===== config.mk =====
export PLATFORM = asap7
export DESIGN_NAME = mode_counter
export DESIGN_NICKNAME = d
export VERILOG_FILES = /design/src/rtl/mode_counter_pkg.sv /design/src/rtl/mode_counter_prescaler.sv /design/src/rtl/mode_counter.sv
export SDC_FILE = /design/constraint.sdc
export NUM_CORES = 1
export LEC_CHECK = 0
export ABC_AREA = 1
export BUFFER_PORTS_ARGS = -buffer_cell BUFx3_ASAP7_75t_R
export CAP_MARGIN = 15
export CELL_PAD_IN_SITES_DETAIL_PLACEMENT = 1
export CELL_PAD_IN_SITES_GLOBAL_PLACEMENT = 2
export CORE_MARGIN = 3
export CORE_UTILIZATION = 36
export CORNER = WC
export CTS_BUF_LIST = BUFx4_ASAP7_75t_R
export DETAILED_ROUTE_END_ITERATION = 8
export PLACE_DENSITY_LB_ADDON = 0.1
export SKIP_CTS_REPAIR_TIMING = 1
export SLEW_MARGIN = 5
export SYNTH_ARGS = -nofsm -noshare
export SYNTH_HDL_FRONTEND = slang
export SYNTH_HIERARCHICAL = 1
export SYNTH_MINIMUM_KEEP_SIZE = 0
export SYNTH_SLANG_ARGS = --single-unit

===== constraint.sdc =====
# times in ps, capacitances in fF
create_clock -name clk -period 682 [get_ports clk]
set_input_delay 136.4 -clock clk [delete_from_list [all_inputs] [get_ports clk]]
set_output_delay 136.4 -clock clk [all_outputs]
set_load 0.5 [all_outputs]

===== src/rtl/mode_counter_pkg.sv =====
// Shared constants for mode_counter: direction/boundary-mode encodings and default widths.
// The optional prescaler is selected with the MODE_COUNTER_PRESCALE_EN macro.
package mode_counter_pkg;

    localparam int unsigned DEF_WIDTH = 8;
    localparam int unsigned DEF_PRE_W = 8;

    typedef enum logic {
        DIR_DOWN = 1'b0,
        DIR_UP   = 1'b1
    } dir_e;

    typedef enum logic {
        MODE_WRAP = 1'b0,
        MODE_SAT  = 1'b1
    } mode_e;

endpackage


===== src/rtl/mode_counter_prescaler.sv =====
// Clock-enable prescaler: emits one tick every prescale+1 enabled cycles.
// Only instantiated when MODE_COUNTER_PRESCALE_EN is defined.
module mode_counter_prescaler
    import mode_counter_pkg::*;
#(
    parameter int unsigned PRE_W = DEF_PRE_W
) (
    input  logic             clk,
    input  logic             rst,
    input  logic             en,
    input  logic             restart,
    input  logic [PRE_W-1:0] prescale,
    output logic             tick
);

    localparam logic [PRE_W-1:0] PHASE_ONE = PRE_W'(1);

    logic [PRE_W-1:0] phase;

    // Equality compare: if prescale drops below phase, phase wraps through 2^PRE_W.
    assign tick = en && (phase == prescale);

    always_ff @(posedge clk) begin
        if (rst || restart) begin
            phase <= '0;
        end else if (en) begin
            phase <= tick ? '0 : phase + PHASE_ONE;
        end
    end

endmodule


===== src/rtl/mode_counter.sv =====
// Multi-mode up/down counter with modulus, wrap/saturate, parallel load, tc pulse and sticky ovf.
// Define MODE_COUNTER_PRESCALE_EN to gate counting through mode_counter_prescaler.
module mode_counter
    import mode_counter_pkg::*;
#(
    parameter int unsigned WIDTH = DEF_WIDTH,
    parameter int unsigned PRE_W = DEF_PRE_W
) (
    input  logic             clk,
    input  logic             rst,
    input  logic             en,
    input  logic             load,
    input  logic [WIDTH-1:0] load_val,
    input  logic             dir,
    input  logic             sat,
    input  logic [WIDTH-1:0] limit,
    input  logic [PRE_W-1:0] prescale,
    input  logic             clr_ovf,
    output logic [WIDTH-1:0] count,
    output logic             tc,
    output logic             ovf
);

    localparam logic [WIDTH-1:0] COUNT_ONE = WIDTH'(1);

    logic             tick;
    logic             at_boundary;
    logic [WIDTH-1:0] count_next;

`ifdef MODE_COUNTER_PRESCALE_EN
    mode_counter_prescaler #(
        .PRE_W (PRE_W)
    ) u_prescaler (
        .clk      (clk),
        .rst      (rst),
        .en       (en),
        .restart  (load),
        .prescale (prescale),
        .tick     (tick)
    );
`else
    logic unused_prescale;
    assign unused_prescale = ^prescale;
    assign tick            = en;
`endif

    // Up boundary uses >= so a loaded value above limit wraps/holds on the next up tick.
    always_comb begin
        at_boundary = 1'b0;
        count_next  = count;
        if (dir == DIR_UP) begin
            if (count >= limit) begin
                at_boundary = 1'b1;
                count_next  = (sat == MODE_SAT) ? limit : '0;
            end else begin
                count_next = count + COUNT_ONE;
            end
        end else begin
            if (count == '0) begin
                at_boundary = 1'b1;
                count_next  = (sat == MODE_SAT) ? '0 : limit;
            end else begin
                count_next = count - COUNT_ONE;
            end
        end
    end

    always_ff @(posedge clk) begin
        if (rst) begin
            count <= '0;
            tc    <= 1'b0;
            ovf   <= 1'b0;
        end else if (load) begin
            count <= load_val;
            tc    <= 1'b0;
        end else begin
            tc <= tick && at_boundary;
            if (tick) begin
                count <= count_next;
            end
            if (tick && at_boundary) begin
                ovf <= 1'b1;
            end else if (clr_ovf) begin
                ovf <= 1'b0;
            end
        end
    end

endmodule


==> impl_results.md, run 1 <==
- Status: complete, no violations
- # IOs: 41
- Startpoint types: flop
- Syn nets: 221
- Commonest non-fill, non-tap cell in the layout: BUFx3
- Chip Width: 13.6 um
- Total vias in the final route: 1576
- Clock Latency Late Sink: 69 ps
- Syn. warnings: 32
- Maximum number of pins on one net before global-route repair: 16
- Max_cap viols: 0
- # nets final: 247
- Maximum clock path buffer count: 2
- TritonRoute pass-1 iters: 3
- Pleak: 266 nW
- 1st-iter DRT viols: 13
- Avg WL per Cell: 2.02 um
- VDD IR max: 0.607 mV
- Total grt overflow: 0
- Slew HR: 37.8%
- Die Y: 13.6 um
- Clk root buf: BUFx4
- Post-Syn Instances: 190
- Final ANT Viol Nets: 0
- # rows: 27
- Core Region: 55.1 um2
- Setup crit end kind: flop
- CP startpoint: count[7]
- RSZ-0062 raised after global routing: false
- Final setup margin: 224 ps
- Post-synthesis sequential area ratio: 14.0%
- Min Tclk post-route: 458 ps
- Yosys cell types: 30
- Hold worst-path end: count[1]
- Slew @ Worst Pin: 199 ps
- Final WL: 543 um
- Critical Path AT: 507 ps
- Max Clk Rate: 2180 MHz
- Crit path kind: reg -> reg
- Number of cells on the worst reg-to-reg path: 9
- Total GRT Usage: 3.64%
- Clock transition at path regs: 25 ps
- Fraction of final layout cells sized beyond drive strength 1: 32.1%
- Pre-CTS WS: 194 ps
- Mean Syn Cell Area: 0.110 um2
- CTS Buf Count: 3
- Maximum fanout along the worst path: 7
- Pwr/cell area: 2510 nW/um2
- Global-route wire length before repair: 843 um
- Die footprint: 185 um2
- Data required, critical path: 730 ps
- Clock sink total: 10
- HP Class: in -> reg
- Setup total negative slack: 0 ps
- Worst R2R End: count[3]
- Fill cells: 425
- Final Hold Fails: 0
- Vias per cell: 5.86
- Area grow syn2layout: 17.7%
- Fin Clk Skew: 2.22 ps
- Post-Syn Area: 20.8 um2
- Period utilisation layout: 67.2%
- Vias in the first global route: 1703
- Synthesized flop and latch total: 10
- Starting Density: 37.8%
- Residual DRC: 0
- R2R setup slack: 224 ps
- Gpl congestion: 0.513
- Hold path startpoint: rst
- Final setup viols: 0
- RR Startpoint: count[7]
- CTS tree: built
- Hold path depth: 2
- IO Port Bufs: 32
- Fin. max-slew vios: 0
- Hpwl dp: 474 um
- H-Tree Depth: 1
- Most frequent cells in the layout: 32 x BUFx3, 26 x NOR2x1, 24 x OAI21x1, 22 x INVx1, 20 x NAND2x1
- WHS: 100 ps
- Ant diodes: 0
registers in the layout, summed over array words and instances (netlist names):
name and count:
tc 1, ovf 1, count 8
kinds of logic after synthesis:
family          count (synthesis)  synth area share (%)
compound gates                 65                  36.0
flops                          10                  14.0
xor+xnor                       11                  8.74
buf+inv                        37                  10.8
simple gates                   67                  30.5
metrics by stage:
stage / power [mW] / cell area, um2 / instances / util, %
finish: 0.0615 / 24.5 / 269 / 44.5
global route: 0.0644 / 24.5 / 269 / 44.5
CTS: 0.0621 / 24.5 / 269 / 44.5
detailed placement: 0.0503 / 24.2 / 265 / 43.9
global placement: 0.0498 / 24.2 / 265 / 43.9
floorplan: 0.0438 / 20.8 / 190 / -
routing by layer:
layer / vias up / global-route usage (%) / wire length [um]
M7: - / 0 / 0
M6: 0 / 0 / 0
M5: 0 / 1.08 / 24
M4: 14 / 2.55 / 64
M3: 60 / 7.44 / 260
M2: 840 / 6.62 / 193
M1: 662 / - / -
synthesized netlist by cell type:
cell      instances  area [um2]
NOR2x1           26        2.27
OAI21x1          24        2.80
INVx1            22       0.962
NAND2x1          20        1.75
AOI21x1          13        1.52
AO21x1           10       0.875
DFFHQNx1         10        2.92
AND2x2            9       0.787
OA21x2            8       0.816
XOR2x2            7        1.12
AOI211x1          4       0.700
BUFx2             4       0.292
BUFx3             4       0.350
INVx2             4       0.233
XNOR2x1           4       0.700
AND3x1            3       0.262
NAND3x1           3       0.481
AO22x1            2       0.262
BUFx6f            2       0.292
AND2x4            1       0.146
AND3x2            1       0.102
AND4x1            1       0.102
AO21x2            1       0.102
AO221x1           1       0.146
AOI22x1           1       0.146
BUFx4f            1       0.117
NAND2x2           1       0.146
NOR2x2            1       0.146
NOR3x1            1       0.160
OAI22x1           1       0.146
worst max path at each step:
stage	to	depth (start not counted)	slack, ps
after global routing	count[3]	9	208
after detailed placement	count[4]	10	194
final	count[3]	9	224
after CTS	count[3]	9	224
after global placement	count[4]	10	199
after floorplan	count[4]	9	270
report_power, final:
group	total, mW	switching [mW]	internal (mW)
Clock	0.0119	0.00544	0.00646
Sequential	0.0178	0.00258	0.0152
Combinational	0.0318	0.0171	0.0144
Total	0.0615	0.0252	0.0360
cell type report:
class	instances	area (um2)	area share, %
clock buffer	3	0.306	1.25
sequential	10	2.92	11.9
tap	54	1.57	6.42
clock inverter	1	0.0583	0.238
timing repair buffer	32	2.80	11.4
multi-input combinational	143	15.7	63.9
inverter	26	1.20	4.87
worst max-delay path: stages, from the launching register on:
cell	delay, ps
DFFHQNx1	126
XNOR2x1	60
NOR2x2	33
INVx1	20
OAI21x1	18
AOI21x1	66
NOR2x1	44
OAI21x1	28
OAI21x1	21
AOI21x1	19
Note: power is estimated with default switching activity, not from simulation.
==> inputs of run 2 (changes only) <==
--- a/config.mk
+++ b/config.mk
@@ -11,7 +11,7 @@
 export CELL_PAD_IN_SITES_DETAIL_PLACEMENT = 1
 export CELL_PAD_IN_SITES_GLOBAL_PLACEMENT = 2
 export CORE_MARGIN = 3
-export CORE_UTILIZATION = 36
+export CORE_UTILIZATION = 30
 export CORNER = WC
 export CTS_BUF_LIST = BUFx4_ASAP7_75t_R
 export DETAILED_ROUTE_END_ITERATION = 8
==> constraint.sdc (replaced) <==
# times in ps, capacitances in fF
create_clock -name clk -period 380 [get_ports clk]
set_input_delay 76 -clock clk [delete_from_list [all_inputs] [get_ports clk]]
set_output_delay 76 -clock clk [all_outputs]
set_load 0.5 [all_outputs]
==> impl_results.md, run 2 (synthesized netlist as in run 1, its figures left out) <==
- # IOs: 41 (unchanged)
- Pwr/cell area: 4300 nW/um2 (was 2510 nW/um2)
- Final WL: 583 um (was 543 um)
- VDD IR max: 1.41 mV (was 0.607 mV)
- Number of cells on the worst reg-to-reg path: 10 (was 9)
- Area grow syn2layout: 35.7% (was 17.7%)
- Fin Clk Skew: 3.07 ps (was 2.22 ps)
- Final setup viols: 7 (was 0)
- # nets final: 287 (was 247)
- 1st-iter DRT viols: 19 (was 13)
- IO Port Bufs: 32 (unchanged)
- Internal power: 73.8 uW (was 36.0 uW)
- Total vias in the final route: 1734 (was 1576)
- Sequential Power Share: 24.4% (was 28.9%)
- Flip-flop and latch area: 2.92 um2 (unchanged)
- TritonRoute pass-1 iters: 4 (was 3)
- Clock power share: 16.3% (was 19.4%)
- Highest-delay cell along the critical path: DFFHQNx1 (unchanged)
- Min Tclk post-route: 391 ps (was 458 ps)
- Largest register FFs: 8 (unchanged)
- Vias per cell: 5.56 (was 5.86)
- Core Region: 64.7 um2 (was 55.1 um2)
- Most frequent cells in the layout: 40 x BUFx3, 26 x BUFx2, 24 x NOR2x1, 24 x OAI21x1, 20 x NAND2x1 (was 32 x BUFx3, 26 x NOR2x1, 24 x OAI21x1, 22 x INVx1, 20 x NAND2x1)
- Total grt overflow: 0 (unchanged)
- Final ANT Viol Nets: 0 (unchanged)
- Hpwl dp: 511 um (was 474 um)
- Data required, critical path: 441 ps (was 730 ps)
- Slew @ Worst Pin: 89.9 ps (was 199 ps)
- Die footprint: 206 um2 (was 185 um2)
- Worst stage delay on the critical path: 105 ps (was 126 ps)
- Status: finished, violations left (was complete, no violations)
- Clk root buf: BUFx4 (unchanged)
- Hold path depth: 2 (unchanged)
- Clock sink total: 10 (unchanged)
- Maximum fanout along the worst path: 8 (was 7)
- Fin. max-slew vios: 0 (unchanged)
- Starting Density: 32.2% (was 37.8%)
- Failing checks: negative setup slack
- Area of the multi-input gates: 15.8 um2 (was 15.7 um2)
- Chip Width: 14.3 um (was 13.6 um)
- RSZ-0062 raised after global routing: true (was false)
- Startpoint types: flop (unchanged)
- Final setup margin: -11.2 ps (was 224 ps)
- Period utilisation layout: 103% (was 67.2%)
- Residual DRC: 0 (unchanged)
- Sw power: 47.4 uW (was 25.2 uW)
- Slew HR: 71.9% (was 37.8%)
- Fill cells: 467 (was 425)
- CTS tree: built (unchanged)
- Crit path kind: reg -> reg (unchanged)
- # rows: 29 (was 27)
- Avg WL per Cell: 1.87 um (was 2.02 um)
- Global-route wire length before repair: 906 um (was 843 um)
- R2R setup slack: -11 ps (was 224 ps)
- Pleak: 341 nW (was 266 nW)
- Ant diodes: 0 (unchanged)
- Max Clk Rate: 2560 MHz (was 2180 MHz)
- Clock Latency Late Sink: 69 ps (about the same)
- Maximum clock path buffer count: 2 (unchanged)
- Max_cap viols: 0 (unchanged)
- Power Total: 122 uW (was 61.5 uW)
- Ordered cell list for the critical path: XNOR2x1, NOR2x2, BUFx2, AOI21x1, OAI21x1, BUFx6f, AOI21x1, OAI21x1, OAI21x1, AOI21x1 (was XNOR2x1, NOR2x2, INVx1, OAI21x1, AOI21x1, NOR2x1, OAI21x1, OAI21x1, AOI21x1)
- H-Tree Depth: 1 (unchanged)
- HP Class: in -> reg (unchanged)
- Maximum number of pins on one net before global-route repair: 16 (unchanged)
- Setup total negative slack: -56.6 ps (was 0 ps)
- Comb power frac: 59.2% (was 51.7%)
- CTS Buf Count: 3 (unchanged)
- Vias in the first global route: 1758 (was 1703)
- Total GRT Usage: 3.44% (was 3.64%)
- Commonest non-fill, non-tap cell in the layout: BUFx3 (unchanged)
- Setup crit end kind: flop (unchanged)
- Die Y: 14.3 um (was 13.6 um)
- Critical Path AT: 452 ps (was 507 ps)
- Final Hold Fails: 0 (unchanged)
- Top flop regs: count x8, ovf x1, tc x1 (unchanged)
- Clock transition at path regs: 24 ps (was 25 ps)
- Gpl congestion: 0.539 (was 0.513)
- Fraction of final layout cells sized beyond drive strength 1: 45.7% (was 32.1%)
- Top reg by flops: count (unchanged)
- Switching part of the total power: 39.0% (was 40.9%)
run 2: changes by cell type in the layout (fill, tap and decap cells not counted), sizes merged:
cell  previous run  this run
INV             27        26
BUF             35        75
run 2: routing by layer:
metal | part of all wire (%) | wire, um | global-route usage (%) | vias to the layer above
M1 | - | - | - | 739
M4 | 7.2 | 42 | 1.70 | 20
M2 | 38 | 224 | 6.94 | 925
M5 | 4.3 | 25 | 0.976 | 0
M3 | 50 | 290 | 7.00 | 50
M7 | 0 | 0 | 0 | -
M6 | 0 | 0 | 0 | 0
run 2: power by group through the flow:
stage	Clock (mW)	Sequential (mW)	Combinational [mW]
finish	0.0199	0.0297	0.0720
global route	0.0212	0.0300	0.0760
CTS	0.0205	0.0299	0.0671
detailed placement	0	0.0307	0.0670
global placement	0	0.0308	0.0662
floorplan	0	0.0288	0.0495
run 2: stage by stage:
stage	cells	utilization [%]	hold slack, ps	setup slack, ps	area [um2]
4_1_cts	303	41.9	42.5	-45.8	27.1
3_5_place_dp	300	41.4	104	-46.0	26.8
6_report	312	43.7	43.3	-11.2	28.3
3_3_place_gp	300	41.4	102	-45.2	26.8
5_1_grt	312	43.7	43.7	-27.7	28.3
2_1_floorplan	190	-	96.3	-9.45	20.8
run 2: critical path: cells and delay by family (launching register included):
family | cells | cell delay [ps]
DFF | 1 | 105
and+or+nand+nor | 1 | 29
buffers and inverters | 2 | 72
xor gates and xnor gates | 1 | 50
AOI/OAI and AO/OA | 6 | 125
run 2: cell type report:
type	instances	area share, %
Inverter	26	4.59
Timing Repair Buffer	72	22.2
Clock buffer	3	1.08
Tap cell	58	5.98
Sequential cell	10	10.3
Multi-Input combinational cell	143	55.9
run 2: final timing paths:
| path | startpoint | end |
|---|---|---|
| max reg2reg | count[7] | count[0] |
| min | rst | count[3] |
| max | count[7] | count[0] |
| min reg2reg | ovf | ovf |
==> inputs of run 3 (changes only) <==
--- a/config.mk
+++ b/config.mk
@@ -5,17 +5,18 @@
 export SDC_FILE = /design/constraint.sdc
 export NUM_CORES = 1
 export LEC_CHECK = 0
-export ABC_AREA = 1
 export BUFFER_PORTS_ARGS = -buffer_cell BUFx3_ASAP7_75t_R
 export CAP_MARGIN = 15
 export CELL_PAD_IN_SITES_DETAIL_PLACEMENT = 1
 export CELL_PAD_IN_SITES_GLOBAL_PLACEMENT = 2
+export CORE_ASPECT_RATIO = 0.5
 export CORE_MARGIN = 3
 export CORE_UTILIZATION = 30
 export CORNER = WC
 export CTS_BUF_LIST = BUFx4_ASAP7_75t_R
 export DETAILED_ROUTE_END_ITERATION = 8
 export PLACE_DENSITY_LB_ADDON = 0.1
+export RECOVER_POWER = 25
 export SKIP_CTS_REPAIR_TIMING = 1
 export SLEW_MARGIN = 5
 export SYNTH_ARGS = -nofsm -noshare
==> impl_results.md, run 3 <==
- Crit path kind: reg -> reg (unchanged)
- Internal power: 78.7 uW (was 73.8 uW)
- IO Port Bufs: 32 (unchanged)
- Final setup margin: -46.4 ps (was -11.2 ps)
- Clk root buf: BUFx4 (unchanged)
- Post-synthesis sequential area ratio: 14.7% (was 14.0%)
- Clock Latency Late Sink: 68 ps (was 69 ps)
- Sequential Power Share: 24.7% (was 24.4%)
- Avg WL per Cell: 2.35 um (was 1.87 um)
- Residual DRC: 0 (unchanged)
- Starting Density: 32.2% (about the same)
- Synth top area cells: DFFHQNx1 15%, AO21x1 11%, OA211x2 11% (was DFFHQNx1 14%, OAI21x1 13%, NOR2x1 11%)
- H-Tree Depth: 1 (unchanged)
- Power Total: 119 uW (was 122 uW)
- Design Area, Final: 26.8 um2 (was 28.3 um2)
- # nets final: 279 (was 287)
- CTS Buf Count: 3 (unchanged)
- Vias per cell: 6.98 (was 5.56)
- Status: finished, violations left (unchanged)
- Post-synth top flop: DFFHQNx1 (unchanged)
- Maximum number of pins on one net before global-route repair: 18 (was 16)
- Final Hold Fails: 0 (unchanged)
- Post-synth top cells: 24 x AO21x1, 18 x OA211x2, 15 x INVx1, 11 x OA21x2 (was 26 x NOR2x1, 24 x OAI21x1, 22 x INVx1, 20 x NAND2x1, 13 x AOI21x1)
- Min Tclk post-route: 426 ps (was 391 ps)
- Vias in the first global route: 1869 (was 1758)
- Maximum fanout along the worst path: 5 (was 8)
- Area of the multi-input gates: 15.0 um2 (was 15.8 um2)
- Ant diodes: 0 (unchanged)
- Switching part of the total power: 33.6% (was 39.0%)
- Top reg by flops: count (unchanged)
- Pre-CTS WS: -55.6 ps (was -46.0 ps)
- Failing checks: negative setup slack (unchanged)
- Maximum clock path buffer count: 2 (unchanged)
- Global-route wire length before repair: 963 um (was 906 um)
- CTS tree: built (unchanged)
- Slew HR: 64.9% (was 71.9%)
- Core Region: 61.8 um2 (was 64.7 um2)
- Flip-flop and latch area: 2.92 um2 (unchanged)
- Area grow syn2layout: 34.7% (was 35.7%)
- Die footprint: 206 um2 (about the same)
- Syn nets: 207 (was 221)
- Top flop regs: count x8, ovf x1, tc x1 (unchanged)
- Clock transition at path regs: 22 ps (was 24 ps)
- Fill cells: 459 (was 467)
- Pwr/cell area: 4450 nW/um2 (was 4300 nW/um2)
- Final setup viols: 9 (was 7)
- Critical Path AT: 490 ps (was 452 ps)
- Setup crit end kind: flop (unchanged)
- Total vias in the final route: 1997 (was 1734)
- Hpwl dp: 528 um (was 511 um)
- Mean Syn Cell Area: 0.113 um2 (was 0.110 um2)
- Period utilisation layout: 112% (was 103%)
- Top-count cell post-synth: AO21x1 (was NOR2x1)
- Sw power: 40.0 uW (was 47.4 uW)
- Data required, critical path: 444 ps (was 441 ps)
- TritonRoute pass-1 iters: 4 (unchanged)
- Post-Syn Area: 19.9 um2 (was 20.8 um2)
- Die Y: 11.8 um (was 14.3 um)
- Post-synthesis async set-or-reset flop share: 0% (unchanged)
- 1st-iter DRT viols: 27 (was 19)
- Comb power frac: 59.0% (was 59.2%)
- Gpl congestion: 0.535 (was 0.539)
- RSZ-0062 raised after global routing: true (unchanged)
- Syn. warnings: 32 (unchanged)
- Final ANT Viol Nets: 0 (unchanged)
- Total grt overflow: 0 (unchanged)
- Startpoint types: flop (unchanged)
- Synthesized flop and latch total: 10 (unchanged)
- Max Clk Rate: 2350 MHz (was 2560 MHz)
- Post-synth top area share: 14.7% (was 14.0%)
- Clock power share: 16.3% (about the same)
- Final WL: 671 um (was 583 um)
- Max_cap viols: 0 (unchanged)
- Fraction of final layout cells sized beyond drive strength 1: 59.3% (was 45.7%)
- Yosys cell types: 33 (was 30)
- Largest register FFs: 8 (unchanged)
- VDD IR max: 1.33 mV (was 1.41 mV)
- Clock sink total: 10 (unchanged)
- Slew @ Worst Pin: 112 ps (was 89.9 ps)
- Fin Clk Skew: 2.64 ps (was 3.07 ps)
- # rows: 20 (was 29)
- Pleak: 349 nW (was 341 nW)
- Fin. max-slew vios: 0 (unchanged)
- # IOs: 41 (unchanged)
- Post-synth top area cell: DFFHQNx1 (unchanged)
- Most frequent cells in the layout: 40 x BUFx3, 37 x BUFx2, 23 x AO21x1, 18 x OA211x2, 14 x INVx1 (was 40 x BUFx3, 26 x BUFx2, 24 x NOR2x1, 24 x OAI21x1, 20 x NAND2x1)
- Setup total negative slack: -318 ps (was -56.6 ps)
- Commonest non-fill, non-tap cell in the layout: BUFx3 (unchanged)
- Post-layout util: 43.3% (was 43.7%)
- Chip Width: 17.5 um (was 14.3 um)
- Placed instance area: 25.4 um2 (was 26.8 um2)
- Post-Syn Instances: 176 (was 190)
- HP Class: in -> reg (unchanged)
- Total GRT Usage: 3.73% (was 3.44%)
[run 3: metal layers]
metal  vias up  routed length (um)  GRT usage (%)
M1         788                   -              -
M2        1076                 273           8.23
M3         108                 271           6.32
M4          25                  75           2.07
M5           0                  51           1.71
M6           0                   0              0
M7           -                   0              0
[run 3: cell type report]
cell class                 instances  share of cell area, %
timing repair buffer              80                   24.8
tap                               40                   4.35
clock buffer                       3                   1.14
multi-input combinational        137                   56.1
sequential                        10                   10.9
inverter                          16                   2.78
[run 3: cells by family (layout without fill, tap and decap cells)]
family / Yosys count / after routing / synth area share, %
and+or+nand+nor: 50 / 51 / 23.9
AOI/OAI and AO/OA: 77 / 78 / 42.2
DFF: 10 / 10 / 14.7
buffers and inverters: 31 / 99 / 12.7
xor gates and xnor gates: 8 / 8 / 6.52
[run 3: power by group through the flow]
stage               Clock (mW)  Combinational (mW)  Sequential, mW
floorplan                    0              0.0470          0.0291
global placement             0              0.0640          0.0302
detailed placement           0              0.0644          0.0303
CTS                     0.0196              0.0646          0.0295
global route            0.0208              0.0737          0.0296
finish                  0.0194              0.0702          0.0295
[run 3: per-stage QoR]
stage | std cells | hold slack (ps)
2_1_floorplan | 176 | 94.1
3_3_place_gp | 277 | 129
3_5_place_dp | 277 | 129
4_1_cts | 280 | 54.1
5_1_grt | 286 | 54.8
6_report | 286 | 54.9
[run 3: path summary, 6_finish.rpt]
path	endpoint	startpoint	slack (ps)	depth (start not counted)
max	count[5]	count[4]	-46	7
min reg2reg	ovf	ovf	153	3
min	count[3]	rst	55	3
max reg2reg	count[5]	count[4]	-46	7
[run 3: worst max-delay path, cell delays in order (launching register included)]
cell and delay (ps):
DFFHQNx1 101, BUFx3 42, AND5x2 69, BUFx6f 34, XNOR2x2 52, AO21x1 30, AO221x1 42, OA211x2 53
